[src/rtl/pipe_pkg.sv]
// Shared types for the pipeline-boundary register: slot state encoding and
// occupancy width.
package pipe_pkg;

   localparam int unsigned OCC_W = 2;

   typedef enum logic [1:0] {
      PS_EMPTY,
      PS_HALF,
      PS_FULL
   } pipe_state_e;

endpackage

[src/rtl/pipe_slot.sv]
// One payload register with load enable and synchronous clear-to-bubble.
// Used for both the main and the skid entry of a stage register.
module pipe_slot
   import pipe_pkg::*;
#(
   parameter int unsigned          DATA_W     = 256,
   parameter logic [DATA_W-1:0]    BUBBLE_VAL = '0
) (
   input  logic              clk,
   input  logic              clear,
   input  logic              load,
   input  logic [DATA_W-1:0] d,
   output logic [DATA_W-1:0] q
);

   always_ff @(posedge clk) begin
      if (clear) begin
         q <= BUBBLE_VAL;
      end else if (load) begin
         q <= d;
      end
   end

endmodule

[src/rtl/pipe_stage_reg.sv]
// Generic valid/ready pipeline-boundary register with optional two-entry skid
// buffer; flush and reset kill every entry and expose BUBBLE_VAL downstream.
module pipe_stage_reg
   import pipe_pkg::*;
#(
   parameter int unsigned          DATA_W     = 256,
   parameter logic [DATA_W-1:0]    BUBBLE_VAL = '0,
   parameter int unsigned          SKID       = 1
) (
   input  logic              clk,
   input  logic              rst,
   input  logic              flush,
   input  logic              in_valid,
   output logic              in_ready,
   input  logic [DATA_W-1:0] in_data,
   output logic              out_valid,
   input  logic              out_ready,
   output logic [DATA_W-1:0] out_data,
   output logic [OCC_W-1:0]  occupancy
);

   pipe_state_e       state_q, state_d;
   logic [DATA_W-1:0] main_q, skid_q, main_d;
   logic              main_load, skid_load, kill;
   logic              accept, consume;

   assign kill    = rst | flush;
   assign accept  = in_valid & in_ready;
   assign consume = out_valid & out_ready;

   always_ff @(posedge clk) begin
      if (kill) begin
         state_q <= PS_EMPTY;
      end else begin
         state_q <= state_d;
      end
   end

   always_comb begin
      state_d   = state_q;
      main_load = 1'b0;
      skid_load = 1'b0;
      unique case (state_q)
         PS_EMPTY: begin
            if (accept) begin
               state_d   = PS_HALF;
               main_load = 1'b1;
            end
         end
         PS_HALF: begin
            if (accept && (consume || SKID == 0)) begin
               main_load = 1'b1;
            end else if (accept) begin
               state_d   = PS_FULL;
               skid_load = 1'b1;
            end else if (consume) begin
               state_d = PS_EMPTY;
            end
         end
         PS_FULL: begin
            if (consume) begin
               state_d   = PS_HALF;
               main_load = 1'b1;
            end
         end
         default: state_d = PS_EMPTY;
      endcase
   end

   // Only a FULL->HALF refill takes its payload from the skid entry.
   assign main_d = (state_q == PS_FULL) ? skid_q : in_data;

   always_comb begin
      out_valid = (state_q != PS_EMPTY);
      out_data  = out_valid ? main_q : BUBBLE_VAL;
      in_ready  = (SKID != 0) ? (state_q != PS_FULL) : (!out_valid || out_ready);
      unique case (state_q)
         PS_HALF: occupancy = OCC_W'(1);
         PS_FULL: occupancy = OCC_W'(2);
         default: occupancy = OCC_W'(0);
      endcase
   end

   pipe_slot #(
      .DATA_W     (DATA_W),
      .BUBBLE_VAL (BUBBLE_VAL)
   ) u_main (
      .clk   (clk),
      .clear (kill),
      .load  (main_load),
      .d     (main_d),
      .q     (main_q)
   );

   pipe_slot #(
      .DATA_W     (DATA_W),
      .BUBBLE_VAL (BUBBLE_VAL)
   ) u_skid (
      .clk   (clk),
      .clear (kill),
      .load  (skid_load),
      .d     (in_data),
      .q     (skid_q)
   );

   // A flush may legitimately retract a stalled offer.
   a_in_stable: assert property (@(posedge clk) disable iff (rst)
      (in_valid && !in_ready && !flush) |=> (!in_valid || $stable(in_data)));
   a_occ_max: assert property (@(posedge clk) occupancy <= OCC_W'(2));
   a_bubble: assert property (@(posedge clk) !out_valid |-> (out_data == BUBBLE_VAL));

endmodule
[config.mk]
export PLATFORM = asap7
export DESIGN_NAME = pipe_stage_reg
export DESIGN_NICKNAME = d
export VERILOG_FILES = /design/src/rtl/pipe_pkg.sv /design/src/rtl/pipe_slot.sv /design/src/rtl/pipe_stage_reg.sv
export SDC_FILE = /design/constraint.sdc
export NUM_CORES = 1
export LEC_CHECK = 0
export CAP_MARGIN = 20
export CELL_PAD_IN_SITES_DETAIL_PLACEMENT = 1
export CELL_PAD_IN_SITES_GLOBAL_PLACEMENT = 2
export CORE_MARGIN = 1.2
export CORE_UTILIZATION = 35
export CORNER = TC
export CTS_CLUSTER_DIAMETER = 8
export CTS_CLUSTER_SIZE = 24
export DETAILED_ROUTE_END_ITERATION = 10
export DONT_BUFFER_PORTS = 1
export GPL_TIMING_DRIVEN = 0
export PLACE_DENSITY_LB_ADDON = 0.1
export SETUP_SLACK_MARGIN = 5.0
export SYNTH_ARGS = -nofsm -noshare
export SYNTH_HDL_FRONTEND = slang
export SYNTH_SLANG_ARGS = --single-unit
[constraint.sdc]
# times in ps, capacitances in fF
create_clock -name clk -period 680 [get_ports clk]
set_input_delay 102 -clock clk [delete_from_list [all_inputs] [get_ports clk]]
set_output_delay 102 -clock clk [all_outputs]
set_load 2 [all_outputs]
[asap7_excerpts/config.mk]
# Excerpt of asap7/config.mk
# The design's config.mk overrides what is set with ?=.
export DONT_USE_CELLS          = *x1p*_ASAP7* *xp*_ASAP7*
export DONT_USE_CELLS          += SDF* ICG*
export IO_PLACER_H             ?= M4
export IO_PLACER_V             ?= M5
export MIN_ROUTING_LAYER       ?= M2
export MIN_CLK_ROUTING_LAYER   ?= M4
export MAX_ROUTING_LAYER       ?= M7
[asap7_excerpts/tech.lef]
# Excerpt of asap7/lef/asap7_tech_1x_201209.lef
LAYER M2
  TYPE ROUTING ;
  DIRECTION HORIZONTAL ;
  WIDTH 0.018 ;
  PITCH 0.045 0.036 ;
END M2
LAYER M3
  TYPE ROUTING ;
  DIRECTION VERTICAL ;
  PITCH 0.036 ;
  WIDTH 0.018 ;
END M3
LAYER M4
  TYPE ROUTING ;
  DIRECTION HORIZONTAL ;
  PITCH 0.048 ;
  WIDTH 0.024 ;
END M4
LAYER M5
  TYPE ROUTING ;
  DIRECTION VERTICAL ;
  PITCH 0.048 ;
  WIDTH 0.024 ;
END M5
LAYER M6
  TYPE ROUTING ;
  DIRECTION HORIZONTAL ;
  PITCH 0.064 ;
  WIDTH 0.032 ;
END M6
LAYER M7
  TYPE ROUTING ;
  DIRECTION VERTICAL ;
  PITCH 0.064 ;
  WIDTH 0.032 ;
  TYPE ROUTING ;
  DIRECTION VERTICAL ;
END M7
# Excerpt of asap7/lef/asap7sc7p5t_28_R_1x_220121a.lef
SITE asap7sc7p5t
  CLASS CORE ;
  SIZE 0.054 BY 0.270 ;
END asap7sc7p5t
[asap7_excerpts/setRC.tcl]
# Excerpt of asap7/setRC.tcl
# kohm/um and fF/um, for estimates until the routed wires are extracted.
set_layer_rc -layer M2 -resistance 4.62311E-02 -capacitance 1.84542E-01
set_layer_rc -layer M3 -resistance 3.63251E-02 -capacitance 1.53955E-01
set_layer_rc -layer M4 -resistance 2.03083E-02 -capacitance 1.89434E-01
set_layer_rc -layer M5 -resistance 1.93005E-02 -capacitance 1.71593E-01
set_layer_rc -layer M6 -resistance 1.18619E-02 -capacitance 1.76146E-01
set_layer_rc -layer M7 -resistance 1.25311E-02 -capacitance 1.47030E-01
set_wire_rc -signal -resistance 3.23151E-02 -capacitance 1.73323E-01
set_wire_rc -clock -resistance 5.13971E-02 -capacitance 1.44549E-01
[asap7_excerpts/cells.lib]
/* Excerpt of the cell library that the flow read, with its values unchanged. Cells: for some kinds
   of gate, the type with the most instances after synthesis (run 1). It also covers part of the
   worst setup path after synthesis (run 1). Delay tables are given for some arcs of that path. All
   files have the units and conditions of the first. Other cells, attributes and tables are omitted.
   */
/* asap7/lib/NLDM/asap7sc7p5t_INVBUF_RVT_TT_nldm_220122.lib.gz */
library (asap7sc7p5t_INVBUF_RVT_TT_nldm_211120) {
  delay_model : table_lookup;
  capacitive_load_unit (1,ff);
  leakage_power_unit : "1pW";
  time_unit : "1ps";
  voltage_unit : "1V";
  nom_temperature : 25;
  nom_voltage : 0.7;
  operating_conditions (PVT_0P7V_25C) {
    process : 1;
    temperature : 25;
    voltage : 0.7;
  }
  lu_table_template (delay_template_7x7_x1) {
    variable_1 : input_net_transition;
    variable_2 : total_output_net_capacitance;
  }
  cell (BUFx3_ASAP7_75t_R) {
    area : 0.08748;
    pin (Y) {
      direction : output;
      function : "A";
      timing () {
        related_pin : "A";
        timing_sense : positive_unate;
        timing_type : combinational;
        cell_rise (delay_template_7x7_x1) {
          index_1 ("5, 10, 20, 40, 80, 160, 320");
          index_2 ("1.44, 2.88, 5.76, 11.52, 23.04, 46.08, 92.16");
          values ( \
            "15.3359, 17.743, 21.9643, 29.8402, 45.2127, 75.7325, 136.685", \
            "17.108, 19.5031, 23.7218, 31.6066, 46.9681, 77.5072, 138.462", \
            "20.3993, 22.7706, 26.961, 34.7612, 50.1283, 80.6707, 141.619", \
            "25.6271, 28.069, 32.3295, 40.228, 55.5787, 85.9752, 146.954", \
            "32.6833, 35.2581, 39.5581, 47.4627, 62.842, 93.3083, 154.336", \
            "41.9449, 44.8229, 49.3642, 57.2867, 72.6131, 103.187, 164.469", \
            "53.6869, 56.99, 62.0785, 70.2437, 85.4655, 115.86, 176.886" \
          );
        }
      }
    }
    pin (A) {
      direction : input;
      capacitance : 0.62959;
    }
  }
}
/* asap7/lib/NLDM/asap7sc7p5t_OA_RVT_TT_nldm_211120.lib.gz */
library (asap7sc7p5t_OA_RVT_TT_nldm_211120) {
  cell (OA211x2_ASAP7_75t_R) {
    area : 0.11664;
    leakage_power () {
      value : 158.446;
    }
    pin (Y) {
      direction : output;
      function : "(A1 * B * C) + (A2 * B * C)";
    }
    pin (A1) {
      direction : input;
      capacitance : 0.488092;
    }
    pin (A2) {
      direction : input;
      capacitance : 0.516908;
    }
    pin (B) {
      direction : input;
      capacitance : 0.393812;
    }
    pin (C) {
      direction : input;
      capacitance : 0.404454;
    }
  }
}
/* asap7/lib/NLDM/asap7sc7p5t_SEQ_RVT_TT_nldm_220123.lib */
library (asap7sc7p5t_SEQ_RVT_TT_nldm_220123) {
  cell (DFFHQNx1_ASAP7_75t_R) {
    area : 0.2916;
    leakage_power () {
      value : 229.737;
    }
    pin (QN) {
      direction : output;
      function : "IQN";
    }
    pin (CLK) {
      direction : input;
      capacitance : 0.474736;
    }
    pin (D) {
      direction : input;
      capacitance : 0.558822;
    }
    ff (IQN,IQNN) {
      clocked_on : "CLK";
      next_state : "!D";
    }
  }
}
/* asap7/lib/NLDM/asap7sc7p5t_SIMPLE_RVT_TT_nldm_211120.lib.gz */
library (asap7sc7p5t_SIMPLE_RVT_TT_nldm_211120) {
  lu_table_template (delay_template_7x7_x1) {
    variable_1 : input_net_transition;
    variable_2 : total_output_net_capacitance;
  }
  cell (AND2x2_ASAP7_75t_R) {
    area : 0.08748;
    pin (Y) {
      direction : output;
      function : "(A * B)";
      timing () {
        related_pin : "B";
        timing_sense : positive_unate;
        timing_type : combinational;
        cell_rise (delay_template_7x7_x1) {
          index_1 ("5, 10, 20, 40, 80, 160, 320");
          index_2 ("1.44, 2.88, 5.76, 11.52, 23.04, 46.08, 92.16");
          values ( \
            "19.3874, 22.9997, 29.2926, 41.028, 63.9819, 109.645, 200.823", \
            "21.042, 24.6474, 30.9179, 42.684, 65.5665, 111.298, 202.421", \
            "24.0901, 27.6689, 33.958, 45.7099, 68.6626, 114.338, 205.529", \
            "29.1856, 32.8519, 39.2134, 50.9233, 73.883, 119.549, 210.757", \
            "35.9253, 39.6315, 46.0417, 57.8838, 80.9535, 126.654, 217.862", \
            "44.7857, 48.6958, 55.1477, 66.9493, 90.0904, 136.087, 227.247", \
            "55.5272, 59.9823, 66.7524, 78.5316, 101.355, 147.208, 238.648" \
          );
        }
      }
    }
    pin (A) {
      direction : input;
      capacitance : 0.483326;
    }
    pin (B) {
      direction : input;
      capacitance : 0.526322;
    }
  }
  cell (NOR2x1_ASAP7_75t_R) {
    area : 0.08748;
    leakage_power () {
      value : 82.0628;
    }
    pin (Y) {
      direction : output;
      function : "(!A * !B)";
    }
    pin (A) {
      direction : input;
      capacitance : 1.00136;
    }
    pin (B) {
      direction : input;
      capacitance : 1.01718;
    }
  }
}
# Cells and area after synthesis (run 1), for the excerpt's cell types
# synth_cell_usage
cell	count	total_area_um2
DFFHQNx1	514	149.882
OA211x2	513	59.836
NOR2x1	513	44.877
BUFx3	29	2.537
AND2x2	5	0.437
types not in the excerpt (9)	1294	104.145
all cells	2868	361.715

# Worst setup path after synthesis (run 1), arc by arc
# Ideal clock, no wire load.
# synth_path_start
path_type	reg-to-output
launch_clock_arrival_ps	0.0
# synth_path_arcs
cell	pins	edges	input_transition_ps	load_cap_fF	arc_delay_ps
DFFHQNx1	CLK->QN	rise->rise	0.0	1.11	47.8
BUFx3	A->Y	rise->rise	21.7	5.80	27.5
BUFx2	A->Y	rise->rise	21.3	5.64	31.6
AND2x2	B->Y	rise->rise	28.5	2.67	29.3
BUFx2	A->Y	rise->rise	17.7	8.72	36.7
BUFx2	A->Y	rise->rise	41.7	10.17	46.3
NOR2x1	B->Y	rise->fall	48.3	2.00	23.7
# synth_path_end
arrival_ps	243.0
required_ps	578.0
setup_slack_ps	335.0

==> out/results.txt, run 1 <==
Largest cells by area after synthesis - DFFHQNx1 (41%), OA211x2 (17%), NOR2x1 (12%), OA21x2 (7.3%), NAND2x1 (6.3%)
Slew headroom - 0.628
Yosys Warn Count - 1
Worst-Margin Slew - 119 ps
Fmax - 1.91 GHz
Area growth syn-to-layout - 9.31%
Number of instances resized during post-cts repair - 0
Vias per inst - 7.83
Crit path launch type - flop
Slowest cell on the critical path - BUFx2
Syn Area/Cell - 0.126 sq um
Tightest Hold Check Type - in -> reg
# IOs - 521
WS Path Type - reg -> out
P_sw - 551 uW
Root Buffer - BUFx8
Clk pin slew, worst setup/hold paths - 15 ps
Via count - 25400
CP dominant cell by count - BUFx2
DR DRC count - 0
GRT Total Usage - 0.107
Internal Power - 1.67 mW
CTS Sinks - 514
Die Wd - 34.5 um
Drt pass-1 iters - 5
I/O Buffers - 0
Max Buffers Root-to-Sink - 3
Number of hold buffers added after cts - 0
Placement Rows - 118
Share of the synthesized area in the top cell type - 0.414
Status - complete, no violations
Syn nets - 3129
Layout Skew - 9.95 ps
HPWL Detailed - 8210 um
P per Cell Area - 5620 mW/mm^2
Htree depth - 2
Nets - 3178
CP max FO - 10
Layout cell share with drive strength beyond 1 - 0.388
Sequential area share after synthesis - 0.414
Yosys reg bits - 514
Synth cell types - 14
Final Max Tran Viols - 0
CTS tree - built
Post-Syn Instances - 2868
# placed instances - 3164
Total grt overflow - 0
Worst vdd ir - 3.79 mV
Total CTS buffers - 47
N_diodes - 0
Crit-path cells - BUFx3 -> BUFx2 -> AND2x2 -> BUFx2 -> BUFx2 -> NOR2x1
Number of global-route vias before repair - 24600
Final core occ - 0.387
# setup viols final - 0
Max-cap violations - 0
First-pass GRT wire length - 15600 um
Endpoints failing hold - 0
Height of the die - 34.5 um
Leak pwr - 362 nW
Required time of the critical path - 578 ps
Cell taking the most area after synthesis - DFFHQNx1
Clock power frac - 0.483
Finished Layout Cells - 3251
WP buf/inv - 4
Fin crit share - 0.769
Core ar. - 0.00102 sq mm
Wire per inst - 3.38 um
Largest net degree at the start of global routing - 20
Routability cong. - 0.578
Worst skew pair latency - 102 ps
# Post-CTS Setup Buffers - 0
Sw frac - 0.248
Sequential power share - 0.425
CP Data Arrival Time - 421 ps
ANT nets after route - 0
DIE AREA - 0.00119 sq mm
Iter 0 DRT Violations - 570
Wirelength, routed - 11000 um
Kind of cell adding the most delay to the critical path - buffers and inverters
RSZ-0062 raised after global routing - false
Combinational power share - 0.092
TNS Setup - 0 ps
Post-Syn Area - 362 sq um
Crit path time final - 523 ps
Crit path largest cell delay - 57 ps
Worst Setup End Kind - output pin
Initial Util - 0.354
[Yosys cell counts (all sizes together)]
cell    instances
AND2            5
OA21          257
DFFHQN        514
NOR2          513
OAI21           2
OA211         513
AO21          258
BUF           284
NAND2         259
OR3             2
INV           261
[worst paths after layout]
kind         depth (start not counted)             to           from  slack [ps]
min                                  1  u_skid.q[225]   in_data[225]          14
min reg2reg                          2  u_main.q[199]  u_main.q[199]          78
max reg2reg                          6  u_main.q[172]     state_q[1]         335
max                                  6   out_data[64]     state_q[0]         157
[sequential cells by signal, indices dropped and copies added, names as in the netlist]
| signal | count |
|---|---|
| u_skid.q | 256 |
| state_q | 2 |
| u_main.q | 256 |
[logic make-up (layout without fill, tap and decap cells)]
kind of cell	count (synthesis)	in the layout	synth area share
DFF	514	514	0.414
and+or+nand+nor	779	779	0.188
AOI/OAI and AO/OA	1030	1030	0.301
buffers and inverters	545	632	0.0963
[power groups by stage]
stage          logic (mW)  registers, mW  clock network (mW)
6_report            0.205          0.945                1.07
3_3_place_gp        0.205          0.971                   0
4_1_cts             0.207          0.945                1.09
3_5_place_dp        0.207          0.971                   0
5_1_grt             0.216          0.943                1.12
2_1_floorplan       0.177          0.969                   0
[cells in the final DEF, fill, tap and decap left out, drive strengths merged]
master | synthesis | routed
AND2 | 5 | 5
AO21 | 258 | 258
BUF | 284 | 346
CKINVDC | 0 | 12
DFFHQN | 514 | 514
INV | 261 | 274
NAND2 | 259 | 259
NOR2 | 513 | 513
OA21 | 257 | 257
OA211 | 513 | 513
OAI21 | 2 | 2
OR3 | 2 | 2
[metal layers]
metal	vias up	routed length (um)	GRT usage
M7	-	0	0
M6	0	4	0
M5	8	834	0.0469
M4	414	1400	0.0681
M3	1320	4610	0.192
M2	14000	4150	0.223
M1	9738	-	-
[metrics by stage]
stage	instance area, sq um	setup WS (ps)	total power, mW	hold slack, ps
4_1_cts	395	143	2.24	1.87
3_5_place_dp	370	266	1.18	78.0
2_1_floorplan	362	335	1.15	76.6
6_report	395	157	2.22	13.5
5_1_grt	395	130	2.28	3.16
3_3_place_gp	370	258	1.18	78.7
[final cells by class]
| cell class | instances | area (sq um) |
|---|---|---|
| Fill cell | 5944 | 627 |
| Multi-Input combinational cell | 1809 | 177 |
| Sequential cell | 514 | 150 |
| Buffer | 284 | 23.4 |
| Clock buffer | 62 | 19.6 |
| Inverter | 261 | 11.4 |
| Tap cell | 296 | 8.63 |
| Clock inverter | 25 | 5.42 |
No activity file was read; power rests on OpenSTA's default activity.
==> run 2: changes to the inputs <==
- clock period: 680 -> 490 ps (I/O delays scaled with it)
==> run 2 against run 1 <==
Effect of this change: sequential share of layout area is 3.3 points lower; non-clock buffer count is 506 higher; first-iteration DRC count is 8.1% higher; combinational power is 64% higher; routed wire length is 11% higher; critical path type unchanged.
==> out/results.txt, run 2 (synthesized netlist as in run 1, its figures left out) <==
Status - complete, no violations
Max Buffers Root-to-Sink - 3 (unchanged)
Core ar. - 0.00102 sq mm (unchanged)
Fillers - 6484 (+9.1%)
Internal Power - 2.35 mW (+41%)
Crit path time final - 466 ps
Total CTS buffers - 47 (unchanged)
Largest net degree at the start of global routing - 20 (unchanged)
Crit path launch type - flop
Setup WS pre-CTS - 104 ps (-161 ps)
Layout Skew - 9.98 ps (+0.0301 ps)
Total power - 3.14 mW (+41%)
CTS Sinks - 514 (unchanged)
Wire per inst - 3.24 um (-4.2%)
DIE AREA - 0.00119 sq mm (unchanged)
WS Path Type - reg -> out
ANT nets after route - 0 (unchanged)
CP Data Arrival Time - 392 ps (-28 ps)
HPWL Detailed - 8210 um (unchanged)
GRT Total Usage - 0.118 (+0.0113)
Endpoints failing hold - 0 (unchanged)
Tightest Hold Check Type - in -> reg
Layout cell share with drive strength beyond 1 - 0.477 (+0.0895)
Initial Util - 0.354 (unchanged)
Root Buffer - BUFx8
Most frequent cells in the layout - BUFx2 (713), DFFHQNx1 (514), NOR2x1 (513), OA211x2 (513), INVx1 (261)
Drt pass-1 iters - 5 (unchanged)
GRT Max-Usage Layer - M2
Fin crit share - 0.951
Routability cong. - 0.578 (unchanged)
Required time of the critical path - 417 ps (-161 ps)
Combinational power share - 0.107 (+0.015)
Fin area - 433 sq um (+9.4%)
Iter 0 DRT Violations - 616 (+8.1%)
Via count - 28800 (+13%)
Global-route track usage on M3 - 0.231 (+0.0389)
Max-cap violations - 0 (unchanged)
Sw frac - 0.251 (+0.00274)
M4 wire length - 1320 um (-5.6%)
Worst Setup End Kind - output pin
# placed instances - 3164 (unchanged)
Finished Layout Cells - 3757 (+16%)
# setup viols final - 0 (unchanged)
Number of global-route vias before repair - 27600 (+12%)
Worst-Margin Slew - 123 ps (+4.58 ps)
Nets - 3684 (+16%)
Wirelength, routed - 12200 um (+11%)
Grt M4 use - 0.0540 (-0.0141)
Worst vdd ir - 5.26 mV (+39%)
Most common cell after layout, fill and taps aside - BUFx2
CTS tree - built
I/O Buffers - 0 (unchanged)
RSZ-0062 raised after global routing - true
N_diodes - 0 (unchanged)
DR DRC count - 0 (unchanged)
Total grt overflow - 0 (unchanged)
Final WS setup - 24.1 ps (-133 ps)
M2 WL - 4710 um (+14%)
First-pass GRT wire length - 17300 um (+11%)
Grt M2 use - 0.260 (+0.0369)
Post-DP Area - 370 sq um (unchanged)
Fmax - 2.15 GHz
Htree depth - 2 (unchanged)
Clk pin slew, worst setup/hold paths - 15 ps (about the same)
Area growth syn-to-layout - 19.6%
Largest registers - u_main.q x256, u_skid.q x256, state_q x2
P_sw - 787 uW (+43%)
Worst skew pair latency - 102 ps (about the same)
P per Cell Area - 7250 mW/mm^2 (+29%)
Leak pwr - 413 nW (+14%)
DR WL M3 - 5540 um (+20%)
# IOs - 521 (unchanged)
Placement Rows - 118 (unchanged)
Clock power frac - 0.475 (-0.008)
Sequential power share - 0.418 (-0.007)
Slew headroom - 0.614 (-0.0143)
TNS Setup - 0 ps (unchanged)
Height of the die - 34.5 um (unchanged)
CP max FO - 10 (unchanged)
Die Wd - 34.5 um (unchanged)
Final Max Tran Viols - 0 (unchanged)
Vias per inst - 7.66 (-2.2%)
-- run 2: cell types whose count changed in the layout (fill, tap and decap cells not counted) --
cell,delta
BUFx2,+485
BUFx3,+17
BUFx4f,+4
-- run 2: layout make-up --
| class | instances | area, sq um | area share |
|---|---|---|---|
| multi-input cells | 1809 | 177 | 0.409 |
| flip-flops and latches | 514 | 150 | 0.346 |
| repair buffers | 506 | 36.9 | 0.0853 |
| plain buffers | 284 | 23.8 | 0.0551 |
| clock buffers | 62 | 19.6 | 0.0453 |
| inverters | 261 | 11.4 | 0.0264 |
| well taps | 296 | 8.63 | 0.0199 |
| clock inverters | 25 | 5.42 | 0.0125 |
-- run 2: per-layer routing --
layer | share of wire | up-vias
M1 | - | 10800
M2 | 0.39 | 16000
M3 | 0.45 | 1630
M4 | 0.11 | 405
M5 | 0.049 | 12
M6 | 0.00016 | 0
M7 | 0 | -
-- run 2: critical path, stage by stage (launching register included) --
cell and delay, ps:
DFFHQNx1 54, BUFx3 30, BUFx2 38, AND2x2 39, BUFx3 40, BUFx2 51, NOR2x1 29
-- run 2: power by group through the flow --
stage                     clock (mW)  sequential, mW  combinational (mW)
final                           1.49            1.31               0.336
after global routing            1.55            1.31               0.353
after CTS                       1.51            1.31               0.336
after detailed placement           0            1.35               0.287
after global placement             0            1.35               0.284
after floorplan                    0            1.35               0.245
-- run 2: what timing repair did --
action                                  CTS  global route
endpoints found under the hold margin   258             4
pin swaps                                 0             0
gates resized for setup                  18             7
endpoints found under the setup margin  210           110
setup buffers                             0             0
hold buffers                            502             4
-- run 2: path summary, 6_finish.rpt --
path	start	to	slack, ps	depth (start not counted)
worst max-delay path	state_q[0]	out_data[222]	24	6
worst min-delay path	in_data[68]	u_skid.q[68]	9	2
worst max register to register	state_q[1]	u_main.q[172]	143	6
worst min register to register	u_main.q[199]	u_main.q[199]	78	2
-- run 2: metrics by stage --
step | hold slack, ps | util
6_report | 8.62 | 0.423
5_1_grt | 0.0322 | 0.423
4_1_cts | 0.0587 | 0.423
3_5_place_dp | 78.0 | 0.362
3_3_place_gp | 78.7 | 0.362
2_1_floorplan | 76.6 | -
